## src/rtl/class_scheduler_if.sv

```systemverilog
// FIFO-side and egress-side signals of the class scheduler.
// master = environment (FIFOs + downstream), slave = scheduler.
interface class_scheduler_if #(
  parameter int DATA_W = 12
);
  logic              enable;
  logic              out_pause;
  logic [3:0]        fifo_empty;
  logic [DATA_W-1:0] fifo_data0;
  logic [DATA_W-1:0] fifo_data1;
  logic [DATA_W-1:0] fifo_data2;
  logic [DATA_W-1:0] fifo_data3;
  logic [3:0]        fifo_pop;
  logic [DATA_W-1:0] data_out;
  logic [1:0]        class_out;
  logic              valid_out;

  modport master (
    output enable, out_pause, fifo_empty,
    output fifo_data0, fifo_data1, fifo_data2, fifo_data3,
    input  fifo_pop, data_out, class_out, valid_out
  );

  modport slave (
    input  enable, out_pause, fifo_empty,
    input  fifo_data0, fifo_data1, fifo_data2, fifo_data3,
    output fifo_pop, data_out, class_out, valid_out
  );
endinterface

```

## src/rtl/class_scheduler.sv

```systemverilog
// Weighted round-robin drain of four class FIFOs onto one egress channel,
// with per-class burst weights, backpressure and a tagged output register.
module class_scheduler #(
  parameter int DATA_W = 12,
  parameter int W0     = 4,
  parameter int W1     = 2,
  parameter int W2     = 1,
  parameter int W3     = 1
) (
  input logic             clk,
  input logic             reset,
  class_scheduler_if.slave bus
);

  if (W0 < 1 || W0 > 15 || W1 < 1 || W1 > 15 ||
      W2 < 1 || W2 > 15 || W3 < 1 || W3 > 15) begin : g_bad_weight
    $error("class_scheduler: every class weight must lie in 1..15");
  end

  typedef enum logic {IDLE, SERVE} state_t;

  state_t      st, st_n;
  logic [1:0]  cur, cur_n;
  logic [1:0]  ptr, ptr_n;
  logic [3:0]  cnt, cnt_n;
  logic        go;
  logic [3:0]  pop_oh;
  logic [1:0]  pop_idx;
  logic [2:0]  srch_ptr;
  logic [2:0]  srch_nxt;

  logic              vld_p1;
  logic [1:0]        cls_p1;
  logic [DATA_W-1:0] sel_data;
  logic              vld_p2;
  logic [1:0]        cls_p2;
  logic [DATA_W-1:0] data_p2;

  function automatic logic [3:0] weight_of(input logic [1:0] c);
    logic [3:0] w;
    case (c)
      2'd0:    w = 4'(W0);
      2'd1:    w = 4'(W1);
      2'd2:    w = 4'(W2);
      default: w = 4'(W3);
    endcase
    return w;
  endfunction

  // {hit, class}: first non-empty class scanning start, start+1, ... mod 4
  function automatic logic [2:0] search(input logic [3:0] empty, input logic [1:0] start);
    logic [2:0] res;
    logic [1:0] c;
    res = 3'b000;
    for (int i = 3; i >= 0; i--) begin
      c = start + 2'(i);
      if (!empty[c]) res = {1'b1, c};
    end
    return res;
  endfunction

  assign go       = bus.enable & ~bus.out_pause & ~reset;
  assign srch_ptr = search(bus.fifo_empty, ptr);
  assign srch_nxt = search(bus.fifo_empty, cur + 2'd1);

  always_comb begin
    pop_oh  = 4'b0000;
    pop_idx = cur;
    st_n    = st;
    cur_n   = cur;
    cnt_n   = cnt;
    ptr_n   = ptr;
    if (go) begin
      case (st)
        IDLE: begin
          if (srch_ptr[2]) begin
            pop_idx = srch_ptr[1:0];
            pop_oh  = 4'b0001 << srch_ptr[1:0];
            cur_n   = srch_ptr[1:0];
            cnt_n   = 4'd1;
            st_n    = SERVE;
          end
        end
        SERVE: begin
          if (!bus.fifo_empty[cur] && (cnt < weight_of(cur))) begin
            pop_idx = cur;
            pop_oh  = 4'b0001 << cur;
            cnt_n   = cnt + 4'd1;
          end else if (srch_nxt[2]) begin
            // Hand the turn over in the same cycle so no bubble appears.
            pop_idx = srch_nxt[1:0];
            pop_oh  = 4'b0001 << srch_nxt[1:0];
            cur_n   = srch_nxt[1:0];
            cnt_n   = 4'd1;
            ptr_n   = srch_nxt[1:0] + 2'd1;
          end else begin
            ptr_n = cur + 2'd1;
            st_n  = IDLE;
          end
        end
        default: ;
      endcase
    end
  end

  assign bus.fifo_pop = pop_oh;

  always_ff @(posedge clk) begin
    if (reset) begin
      st  <= IDLE;
      cur <= 2'd0;
      cnt <= 4'd0;
      ptr <= 2'd0;
    end else begin
      st  <= st_n;
      cur <= cur_n;
      cnt <= cnt_n;
      ptr <= ptr_n;
    end
  end

  // p1: pop issued last cycle; FIFO read data is valid this cycle
  always_ff @(posedge clk) begin
    cls_p1 <= pop_idx;
  end

  always_ff @(posedge clk) begin
    if (reset) vld_p1 <= 1'b0;
    else       vld_p1 <= |pop_oh;
  end

  always_comb begin
    case (cls_p1)
      2'd0:    sel_data = bus.fifo_data0;
      2'd1:    sel_data = bus.fifo_data1;
      2'd2:    sel_data = bus.fifo_data2;
      default: sel_data = bus.fifo_data3;
    endcase
  end

  // p2: registered egress word and class tag
  always_ff @(posedge clk) begin
    if (reset) begin
      vld_p2  <= 1'b0;
      data_p2 <= '0;
      cls_p2  <= 2'd0;
    end else begin
      vld_p2 <= vld_p1;
      if (vld_p1) begin
        data_p2 <= sel_data;
        cls_p2  <= cls_p1;
      end
    end
  end

  assign bus.valid_out = vld_p2;
  assign bus.data_out  = data_p2;
  assign bus.class_out = cls_p2;

endmodule

```

## src/flat_wrapper.sv

```systemverilog
// flat-port wrapper written by rule: the top's interface ports become plain ports
module class_scheduler_flat 
#(
  parameter int DATA_W = 12,
  parameter int W0     = 4,
  parameter int W1     = 2,
  parameter int W2     = 1,
  parameter int W3     = 1
)
  (clk, reset, bus_enable, bus_out_pause, bus_fifo_empty, bus_fifo_data0, bus_fifo_data1, bus_fifo_data2, bus_fifo_data3, bus_fifo_pop, bus_data_out, bus_class_out, bus_valid_out);
  class_scheduler_if #(.DATA_W(DATA_W)) bus_i ();
  input logic clk;
  input logic reset;
  input wire logic [$bits(bus_i.enable)-1:0] bus_enable;
  input wire logic [$bits(bus_i.out_pause)-1:0] bus_out_pause;
  input wire logic [$bits(bus_i.fifo_empty)-1:0] bus_fifo_empty;
  input wire logic [$bits(bus_i.fifo_data0)-1:0] bus_fifo_data0;
  input wire logic [$bits(bus_i.fifo_data1)-1:0] bus_fifo_data1;
  input wire logic [$bits(bus_i.fifo_data2)-1:0] bus_fifo_data2;
  input wire logic [$bits(bus_i.fifo_data3)-1:0] bus_fifo_data3;
  output wire logic [$bits(bus_i.fifo_pop)-1:0] bus_fifo_pop;
  output wire logic [$bits(bus_i.data_out)-1:0] bus_data_out;
  output wire logic [$bits(bus_i.class_out)-1:0] bus_class_out;
  output wire logic [$bits(bus_i.valid_out)-1:0] bus_valid_out;
  assign bus_i.enable = bus_enable;
  assign bus_i.out_pause = bus_out_pause;
  assign bus_i.fifo_empty = bus_fifo_empty;
  assign bus_i.fifo_data0 = bus_fifo_data0;
  assign bus_i.fifo_data1 = bus_fifo_data1;
  assign bus_i.fifo_data2 = bus_fifo_data2;
  assign bus_i.fifo_data3 = bus_fifo_data3;
  assign bus_fifo_pop = bus_i.fifo_pop;
  assign bus_data_out = bus_i.data_out;
  assign bus_class_out = bus_i.class_out;
  assign bus_valid_out = bus_i.valid_out;
  class_scheduler #(.DATA_W(DATA_W), .W0(W0), .W1(W1), .W2(W2), .W3(W3)) u_core (.clk(clk), .reset(reset), .bus(bus_i));
endmodule
```

## config.mk

```make
export PLATFORM = ihp-sg13g2
export DESIGN_NAME = class_scheduler_flat
export DESIGN_NICKNAME = d
export VERILOG_FILES = /design/src/rtl/class_scheduler_if.sv /design/src/rtl/class_scheduler.sv /design/src/flat_wrapper.sv
export SDC_FILE = /design/constraint.sdc
export NUM_CORES = 1
export LEC_CHECK = 0
export ABC_AREA = 0
export BUFFER_PORTS_ARGS = -buffer_cell sg13g2_buf_2
export CAP_MARGIN = 40
export CELL_PAD_IN_SITES_DETAIL_PLACEMENT = 1
export CELL_PAD_IN_SITES_GLOBAL_PLACEMENT = 2
export CORE_MARGIN = 22
export CORE_UTILIZATION = 35
export DETAILED_ROUTE_END_ITERATION = 6
export PLACE_DENSITY = 0.95
export SLEW_MARGIN = 20
export SYNTH_ARGS = -nofsm -noshare
export SYNTH_HDL_FRONTEND = slang
export SYNTH_SLANG_ARGS = --single-unit
```

## constraint.sdc

```tcl
create_clock -name clk -period 1.6 [get_ports clk]
set_input_delay 0.24 -clock clk [delete_from_list [all_inputs] [get_ports clk]]
set_output_delay 0.24 -clock clk [all_outputs]
set_load 0.005 [all_outputs]
```

==> results of run 1 <==
[cells by family after synthesis]
family | count (synthesis) | share of synthesized area
flops | 26 | 0.3670
simple gates | 98 | 0.2535
mux | 14 | 0.1427
compound gates | 52 | 0.1511
xor+xnor | 1 | 0.004182
buf+inv | 27 | 0.07946
other cells | 1 | 0.002091
[tightest hold or removal path, delay by kind of cell (launching register included)]
| kind | cells | cell delay (ns) |
|---|---|---|
| compound gates | 1 | 0.06 |
| simple gates | 1 | 0.04 |
| flops | 1 | 0.18 |
[sequential cells by signal, indices dropped and copies added (netlist names)]
register and cells:
u_core.bus.class_out 2, u_core.bus.data_out 12, u_core.bus.valid_out 1, u_core.cls_p1 2
u_core.cnt 3, u_core.cur 2, u_core.ptr 2, u_core.st 1
u_core.vld_p1 1
[cell usage after synthesis (all sizes together)]
library cell and number:
and4 1, dfrbpq 26, a221oi 7, or4 2, nor3 8, tiehi 1, nand3 2, mux2 2
nand2b 8, nor4 7, buf 18, o21ai 13, nor2 25, and2 4, mux4 12, a21oi 27
xnor2 1, a22oi 2, a21o 3, nand2 10, nor2b 17, nand3b 3, nand4 6, inv 9
or2 5
[metal layers]
| layer | part of all wire | vias up |
|---|---|---|
| Metal1 | - | 1043 |
| Metal2 | 0.51 | 877 |
| Metal3 | 0.47 | 22 |
| Metal4 | 0.021 | 0 |
| Metal5 | 0 | - |
[path summary, 6_finish.rpt]
check / start / to / cells after the start
worst max-delay path: u_core.cur[0]$_SDFF_PP0_ / bus_fifo_pop[2] / 6
worst min-delay path: u_core.bus.class_out[0]$_SDFFE_PP0P_ / u_core.bus.class_out[0]$_SDFFE_PP0P_ / 2
worst min register to register: u_core.bus.class_out[0]$_SDFFE_PP0P_ / u_core.bus.class_out[0]$_SDFFE_PP0P_ / 2
worst max register to register: u_core.cur[0]$_SDFF_PP0_ / u_core.cur[1]$_SDFF_PP0_ / 8
[final cells by class]
cell class	count	area [um2]
fill	734	5282
multi-input combinational	165	1923
sequential	26	1279
timing repair buffer	108	952.6
tie	26	188.7
clock buffer	5	72.58
inverter	9	56.25
clock inverter	2	10.89
[timing repair]
action                                 in CTS  in global routing
setup buffers                               4                  7
hold buffers                                0                  0
endpoints found under the hold margin       0                  0
gates resized for setup                     4                  5
pin swaps                                   2                  7
setup endpoints to repair                   4                  4
[per-stage QoR]
step | setup WS [ns] | instances | setup TNS (ns)
6_report | 0.02447 | 341 | 0
5_1_grt | -0.06435 | 341 | -0.2262
4_1_cts | 0.01728 | 334 | 0
3_5_place_dp | 0.1241 | 323 | 0
3_3_place_gp | 0.1422 | 323 | 0
2_1_floorplan | 0.3248 | 244 | 0
[power groups by stage]
stage	logic [mW]	clock network (mW)	registers, mW
floorplan	0.158	0	0.921
global placement	0.233	0	0.929
detailed placement	0.238	0	0.929
CTS	0.245	0.275	0.917
global route	0.273	0.308	0.917
finish	0.252	0.272	0.917
==> flow_summary.toml, run 1 <==
[power]
p_seq_frac = 0.636
p_leak_nw = 314.0
p_sw_frac = 0.1983
peakVddDrop_v = 0.002023
power_switching_uw = 285.7
combinationalPowerShare = 0.175
pwr-share-clk = 0.189
pwr_density_cell_nw_per_um2 = 321.4
power_mw = 1.441
p_int_mw = 1.155

[sta]
grt_setup_unrepaired = "true"
finalCritPeriodShare = 0.9847
tightest_slew_ns = 0.2886
fin_hold_ws_ns = 0.3122
post-route-min-period_ns = 1.576
skew_ns = 0.007515
fmax_mhz = 634.7
slew_headroom = 0.8849
drv_slew = 0
drv_fanout = 0
hold_violations = 0
setup_viol = 0

[cts]
numCtsBuffers = 5
cts.htree.levels = 2
clk_path_buf_depth = 2
clock_sinks = 26
cts_tree = "done"
clkSlewWorstSetupHoldPaths_ns = 0.05
clk_latency_ns = 0.20
clockRootBuffer = "buf_4"

[routing]
metal3_length_mm = 4.454
routed_wl_mm = 9.573
vias = 1942
dr.first_iter.drc_count = 111
ant_nets = 0
wire_per_inst_um = 28.07
dr.pass1.iters = 4
via_per_inst = 5.695
remaining_drc_errors = 0
wirelength_metal2_mm = 4.920
dr_wl_metal4_um = 197

[job]
cap_violations = 0

[logic_synthesis]
synth_cell_types = 29
synth_warnings = 1
synth_area_um2 = 3471
synth_cells = 219
ys_seq_elements = 26
syn_area_per_cell_um2 = 15.85
synth-seq-area-share = 0.3670
synth_area_leaders = "dfrbpq_1, mux4_1, a21oi_1, nor2_1, nor2b_1"
yosysTopAreaCell = "dfrbpq_1"
synth_top_area_frac = 0.3670

[setup_path]
crit_family = "multiplexers"
critical_path.max_stage_delay_ns = 0.23
cp-start-kind = "flop"
path_cells = "mux2_2, or2_1, a22oi_1, mux2_1, a21o_1, buf_2"
slowest_stage = "dfrbpq_2"
arrival_ns = 1.34
reg2reg_slack_ns = 0.14
timing_worst_setup_path_type = "reg -> out"
cp-end-kind = "output port"
crit_buf_inv = 1
path_max_fanout = 5
cp_data_required_time_ns = 1.36

[grt]
grtUsagemetal4 = 0
grt_util_metal2 = 0.1494
overflow = 0
metal3_usage = 0.09814
antenna_found_initial = 0
grt_max_degree = 9
grt_pass1_wl_mm = 13.74
grt.busiest_layer = "Metal2"
grt_usage = 0.06032
grt_pass1_vias = 2051

[placement]
postPlaceCellArea_um2 = 4295
dp_hpwl_mm = 7.755
gp_congestion = 0.5083
port_buffers = 74

[layout]
drive_gt1_frac = 0.2757
areaGrowthSynthToFinish_pct = 29.17
final_common_cell = "buf_2"
final_area_um2 = 4483
final_cell_mix = "buf_2, buf_1, a21oi_1, tiehi, nor2_1"
nets = 397
n_antenna_cell = 0
fin_util = 0.4591

[die]
num_rows = 26
coreArea_um2 = 9765
taps = 0
dieHeight_um = 143.6
ios = 75
die_w_um = 143.6
initial_core_util = 0.3554
dieArea_um2 = 20620

[worst_hold_path]
min_path_type = "reg -> reg"

[run_status]
status = "completed"
No activity file was read; power rests on OpenSTA's default activity.
==> inputs of run 2 (changes only) <==
- CORE_UTILIZATION: 35 -> 29
- PLACE_DENSITY: 0.95 -> 0.86
- clock period: 1.6 -> 1.4 ns (I/O delays scaled with it)
==> run 2 against run 1 <==
Against the previous run: the run now ends with setup timing unresolved; cell count is 5.0% higher; first-iteration DRC count is 14% lower; power is 14% higher; largest cell class unchanged; highest routed layer unchanged.
==> flow_summary.toml, run 2 (synthesis results as in run 1) <==
[run_status]
status = "finished, violations left"
violations = "setup timing"

[layout]
final_common_cell = "buf_2"
largest_reg_flops = 12
n_antenna_cell = 0
final_cell_mix = "buf_2, buf_1, tiehi"
drive_gt1_frac = 0.2709
fin_cells = 358
areaGrowthSynthToFinish_pct = 33.14
nets = 414

[sta]
slew_headroom = 0.8742
drv_slew = 0
setup_viol = 4
skew_ns = 0.007234
grt_setup_unrepaired = "true"
fin_ws_ns = -0.1427
tightest_slew_ns = 0.3155
fin_hold_ws_ns = 0.2049
post-route-min-period_ns = 1.543
drv_fanout = 0
finalCritPeriodShare = 1.102
hold_violations = 0
fmax_mhz = 648.2

[placement]
dp_cells = 340
dp_hpwl_mm = 8.064
gp_congestion = 0.5999
place_ws_ns = -0.01652
port_buffers = 74

[power]
power_mw = 1.649
p_leak_nw = 416.7
pwr_density_cell_nw_per_um2 = 356.9
peakVddDrop_v = 0.004658

[routing]
routed_wl_mm = 9.741
dr.first_iter.drc_count = 96
remaining_drc_errors = 0
vias = 2063
dr.pass1.iters = 4
via_per_inst = 5.763
ant_nets = 0
wire_per_inst_um = 27.21

[cts]
numCtsBuffers = 5
clk_latency_ns = 0.20
clk_path_buf_depth = 2
clock_sinks = 26
cts.htree.levels = 2
clockRootBuffer = "buf_4"
clkSlewWorstSetupHoldPaths_ns = 0.05
cts_tree = "done"

[die]
taps = 0
dieHeight_um = 153.4
die_w_um = 153.4
initial_core_util = 0.3010
coreArea_um2 = 11530
ios = 75
num_rows = 28
dieArea_um2 = 23530

[grt]
grt_usage = 0.05339
grt_pass1_vias = 2180
grt_max_degree = 9
overflow = 0
grt_pass1_wl_mm = 14.31
antenna_found_initial = 0

[setup_path]
crit_buf_inv = 3
critical_path.max_stage_delay_ns = 0.25
path_depth = 8
crit_family = "simple AND/OR/NAND/NOR gates"
timing.rr.start = "u_core.cur[0]$_SDFF_PP0_"
arrival_ns = 1.33
cp-start-kind = "flop"
timing_worst_setup_path_type = "reg -> out"
path_max_fanout = 8
cp_data_required_time_ns = 1.19
cp_common_cell = "buf_2"
cp-end-kind = "output port"
reg2reg_depth = 7
slowest_stage = "or4_2"
path_cells = "buf_1, nor2_2, nand3b_1, a22oi_1, buf_2, or4_2, a21oi_2, buf_2"
worstSetupStartpoint = "u_core.cur[1]$_SDFF_PP0_"

[job]
cap_violations = 0

[worst_hold_path]
min_path_type = "in -> reg"
min_path_cells = 2
hold_start = "reset"
## run 2: cell count changes in the layout (fill, tap and decap cells not counted), moves of 2 or more
| cell | delta |
|---|---|
| nor4_1 | -2 |
| buf_1 | +15 |
| buf_2 | +4 |
| nor4_2 | +2 |
| buf_4 | -2 |
| inv_1 | +2 |
## run 2: routing by layer
metal / wire [um] / up-vias / global-route usage / share of wire
Metal1: - / 1081 / - / -
Metal2: 4849 / 933 / 0.1269 / 0.50
Metal3: 4623 / 49 / 0.08952 / 0.47
Metal4: 267 / 0 / 0.001559 / 0.027
Metal5: 0 / - / 0 / 0
## run 2: worst reg2reg max path, stage by stage, from the launching register on
cell	delay (ns)
dfrbpq_2	0.23
mux2_2	0.20
or2_1	0.11
a22oi_1	0.17
buf_2	0.14
buf_2	0.12
nand4_1	0.14
nor2b_1	0.10
## run 2: metrics by stage
step           setup TNS, ns  instance area [um2]  utilization
2_1_floorplan              0                 3652            -
3_3_place_gp        -0.03198                 4391       0.3807
3_5_place_dp        -0.01942                 4391       0.3807
4_1_cts              -0.4342                 4576       0.3968
5_1_grt              -0.7531                 4621       0.4007
6_report             -0.4915                 4621       0.4007
## run 2: power breakdown
group          switching, mW  internal [mW]
Sequential            0.0174           1.03
Combinational          0.136          0.157
Clock                  0.171          0.137
## run 2: path summary, 6_finish.rpt
| path | end | slack, ns |
|---|---|---|
| max | bus_fifo_pop[1] | -0.14 |
| min | u_core.ptr[0]$_SDFFE_PP0P_ | 0.20 |
| max reg2reg | u_core.cnt[0]$_SDFFE_PP0P_ | 0.09 |
| min reg2reg | u_core.bus.class_out[1]$_SDFFE_PP0P_ | 0.31 |
## run 2: cell type report
cell class / instances / area [um2]
clock inverters: 2 / 10.89
multi-input cells: 165 / 1954
fillers: 865 / 6911
clock buffers: 5 / 72.58
repair buffers: 125 / 1069
flip-flops and latches: 26 / 1277
inverters: 9 / 48.99
tie cells: 26 / 188.7
## run 2: timing repair
item                       in CTS  in global routing
setup buffers                  12                  4
setup endpoints to repair       5                 12
hold buffers                    0                  0
cloned                          0                  0
pin swaps                       4                 11
gates resized for setup         6                  6
==> inputs of run 3 (changes only) <==
- ABC_AREA: 0 -> 1
- CORE_UTILIZATION: 29 -> 27
- PLACE_DENSITY: 0.86 -> 0.85
==> run 3 against run 2 <==
Against the previous run: the flow still finishes with violations (setup timing); utilization is 0.20 points lower; register-to-register slack worse by 0.36 ns; clock power is 1% lower; via count is 12% higher; power is 8.9% higher; global-route usage is 0.34 points higher; critical path depth is 10 higher; critical path type is now reg -> reg; largest power group unchanged.
==> flow_summary.toml, run 3 <==
[run_status]
status = "finished, violations left"
violations = "setup timing"

[layout]
nets = 511
largest_reg_flops = 12
final_area_um2 = 5166
num-fill-cells = 1017
final_cell_mix = "buf_2, buf_1, nand2_2"
final_common_cell = "buf_2"
drive_gt1_frac = 0.3670
areaGrowthSynthToFinish_pct = 45.48
n_antenna_cell = 0

[sta]
drv_fanout = 0
tightest_slew_ns = 0.2552
fin_hold_ws_ns = 0.1624
post-route-min-period_ns = 1.669
drv_slew = 0
slew_headroom = 0.8982
skew_ns = 0.005963
fin_setup_tns_ns = -1.080
fmax_mhz = 599.0
setup_viol = 5
finalCritPeriodShare = 1.192
grt_setup_unrepaired = "true"
fin_ws_ns = -0.2694
hold_violations = 0

[cts]
clk_latency_ns = 0.20
cts.htree.levels = 2
cts_tree = "done"
numCtsBuffers = 5
clk_path_buf_depth = 2
clkSlewWorstSetupHoldPaths_ns = 0.05
clock_sinks = 26
clockRootBuffer = "buf_4"
cts_hold_buffers = 0

[routing]
remaining_drc_errors = 0
wire_per_inst_um = 23.69
vias = 2312
ant_nets = 0
via_per_inst = 5.081
dr.first_iter.drc_count = 88
routed_wl_mm = 10.78
dr.pass1.iters = 4

[logic_synthesis]
yosys-top-cells-count = "nand2_1, a21oi_1, dfrbpq_1"
synth_cells = 282
synth_warnings = 1
ys_seq_elements = 26
yosysTopAreaCell = "dfrbpq_1"
synth_top_area_frac = 0.3588
syn_area_per_cell_um2 = 12.59
synth_area_um2 = 3551
synth_cell_types = 30
synth-seq-area-share = 0.3588
synth_top_flop_cell = "dfrbpq_1"
synth.most_common_cell = "nand2_1"
synth_area_leaders = "dfrbpq_1, nand2_1, a21oi_1, o21ai_1, nor2_1"

[power]
combinationalPowerShare = 0.240
power_mw = 1.796
pwr_density_cell_nw_per_um2 = 347.7
p_int_mw = 1.380
p_leak_nw = 461.7
peakVddDrop_v = 0.005436
pwr-share-clk = 0.169
p_sw_frac = 0.2312
p_seq_frac = 0.591
power_switching_uw = 415.3

[placement]
place_ws_ns = -0.05186
port_buffers = 74
postPlaceCellArea_um2 = 4560
gp_congestion = 0.5486
dp_hpwl_mm = 8.199

[die]
taps = 0
coreArea_um2 = 12950
dieArea_um2 = 25180
die_w_um = 158.7
ios = 75
num_rows = 30
initial_core_util = 0.2741
dieHeight_um = 158.7

[setup_path]
arrival_ns = 1.75
path_max_fanout = 4
cp_data_required_time_ns = 1.48
cp-start-kind = "flop"
timing.rr.end = "u_core.ptr[1]$_SDFFE_PP0P_"
timing.rr.start = "u_core.cur[0]$_SDFF_PP0_"
timing_worst_setup_path_type = "reg -> reg"
cp-end-kind = "flop"
reg2reg_slack_ns = -0.27
reg2reg_depth = 18

[grt]
grt_pass1_wl_mm = 16.70
grt_pass1_vias = 2515
antenna_found_initial = 0
grt_max_degree = 9
overflow = 0
grt_usage = 0.05683

[worst_hold_path]
min_path_cells = 2
hold-path-endpoint = "u_core.cur[0]$_SDFF_PP0_"
min_path_type = "in -> reg"
hold_start = "reset"

[job]
cap_violations = 0
[run 3: changes by cell type after synthesis, moves of 6 or more]
cell,before,now
nand2_1,10,64
inv_1,9,24
mux4_1,12,0
o21ai_1,13,25
a22oi_1,2,10
nand2_2,0,8
nand2b_1,8,1
nor3_1,8,1
nor4_1,7,0
nand3_1,2,8
nand4_1,6,0
nor2_2,0,6
[run 3: worst max-delay path, cell delays in order (launching register included)]
cell and delay, ns:
dfrbpq_2 0.21, buf_8 0.08, xnor2_1 0.13, buf_2 0.12, buf_1 0.07, buf_1 0.06, buf_1 0.06, buf_1 0.07
buf_1 0.08, buf_1 0.07, buf_1 0.06, buf_1 0.06, buf_1 0.07, buf_1 0.07, buf_1 0.07, buf_1 0.07
nor2_1 0.05, nor3_2 0.08, a21oi_2 0.07
[run 3: per-stage QoR]
step / std cells / util
final: 455 / 0.3987
after global routing: 455 / 0.3987
after CTS: 444 / 0.3811
after detailed placement: 407 / 0.3520
after global placement: 407 / 0.3520
after floorplan: 307 / -
[run 3: power groups by stage]
stage	Clock, mW	Combinational (mW)	Sequential [mW]
3_3_place_gp	0	0.342	1.07
2_1_floorplan	0	0.198	1.07
4_1_cts	0.319	0.393	1.06
3_5_place_dp	0	0.347	1.07
5_1_grt	0.340	0.483	1.06
6_report	0.304	0.431	1.06
[run 3: worst max path at each step]
stage / startpoint / to
2_1_floorplan: u_core.cur[0]$_SDFF_PP0_ / bus_fifo_pop[2]
3_3_place_gp: u_core.ptr[0]$_SDFFE_PP0P_ / bus_fifo_pop[0]
3_5_place_dp: u_core.ptr[0]$_SDFFE_PP0P_ / bus_fifo_pop[1]
4_1_cts: u_core.cur[0]$_SDFF_PP0_ / bus_fifo_pop[3]
5_1_grt: u_core.ptr[0]$_SDFFE_PP0P_ / bus_fifo_pop[0]
6_report: u_core.cur[0]$_SDFF_PP0_ / u_core.ptr[1]$_SDFFE_PP0P_
[run 3: final cells by class]
type | count | area (um2) | share of cell area
Inverter | 26 | 152.4 | 0.02950
Tie cell | 26 | 188.7 | 0.03653
Multi-Input combinational cell | 219 | 2159 | 0.4180
Timing Repair Buffer | 151 | 1301 | 0.2518
Clock inverter | 2 | 10.89 | 0.002107
Sequential cell | 26 | 1281 | 0.2480
Clock buffer | 5 | 72.58 | 0.01405
[run 3: what timing repair did]
item	in CTS	in global routing
pin swaps	18	28
gates resized for setup	23	40
endpoints found under the hold margin	0	0
setup endpoints to repair	4	13
setup buffers	30	19
[run 3: logic make-up (layout without fill, tap and decap cells)]
logic type,count (synthesis),in the layout,share of synthesized area
mux,1,1,0.005110
simple gates,140,140,0.3317
xor+xnor,4,4,0.01635
compound gates,74,74,0.2094
flops,26,26,0.3588
buf+inv,36,184,0.07666
other cells,1,26,0.002044
[run 3: metal layers]
metal | global-route usage | up-vias | wire length [um]
Metal1 | - | 1278 | -
Metal2 | 0.1594 | 1011 | 6594
Metal3 | 0.07800 | 23 | 4017
Metal4 | 0 | 0 | 165
Metal5 | 0 | - | 0
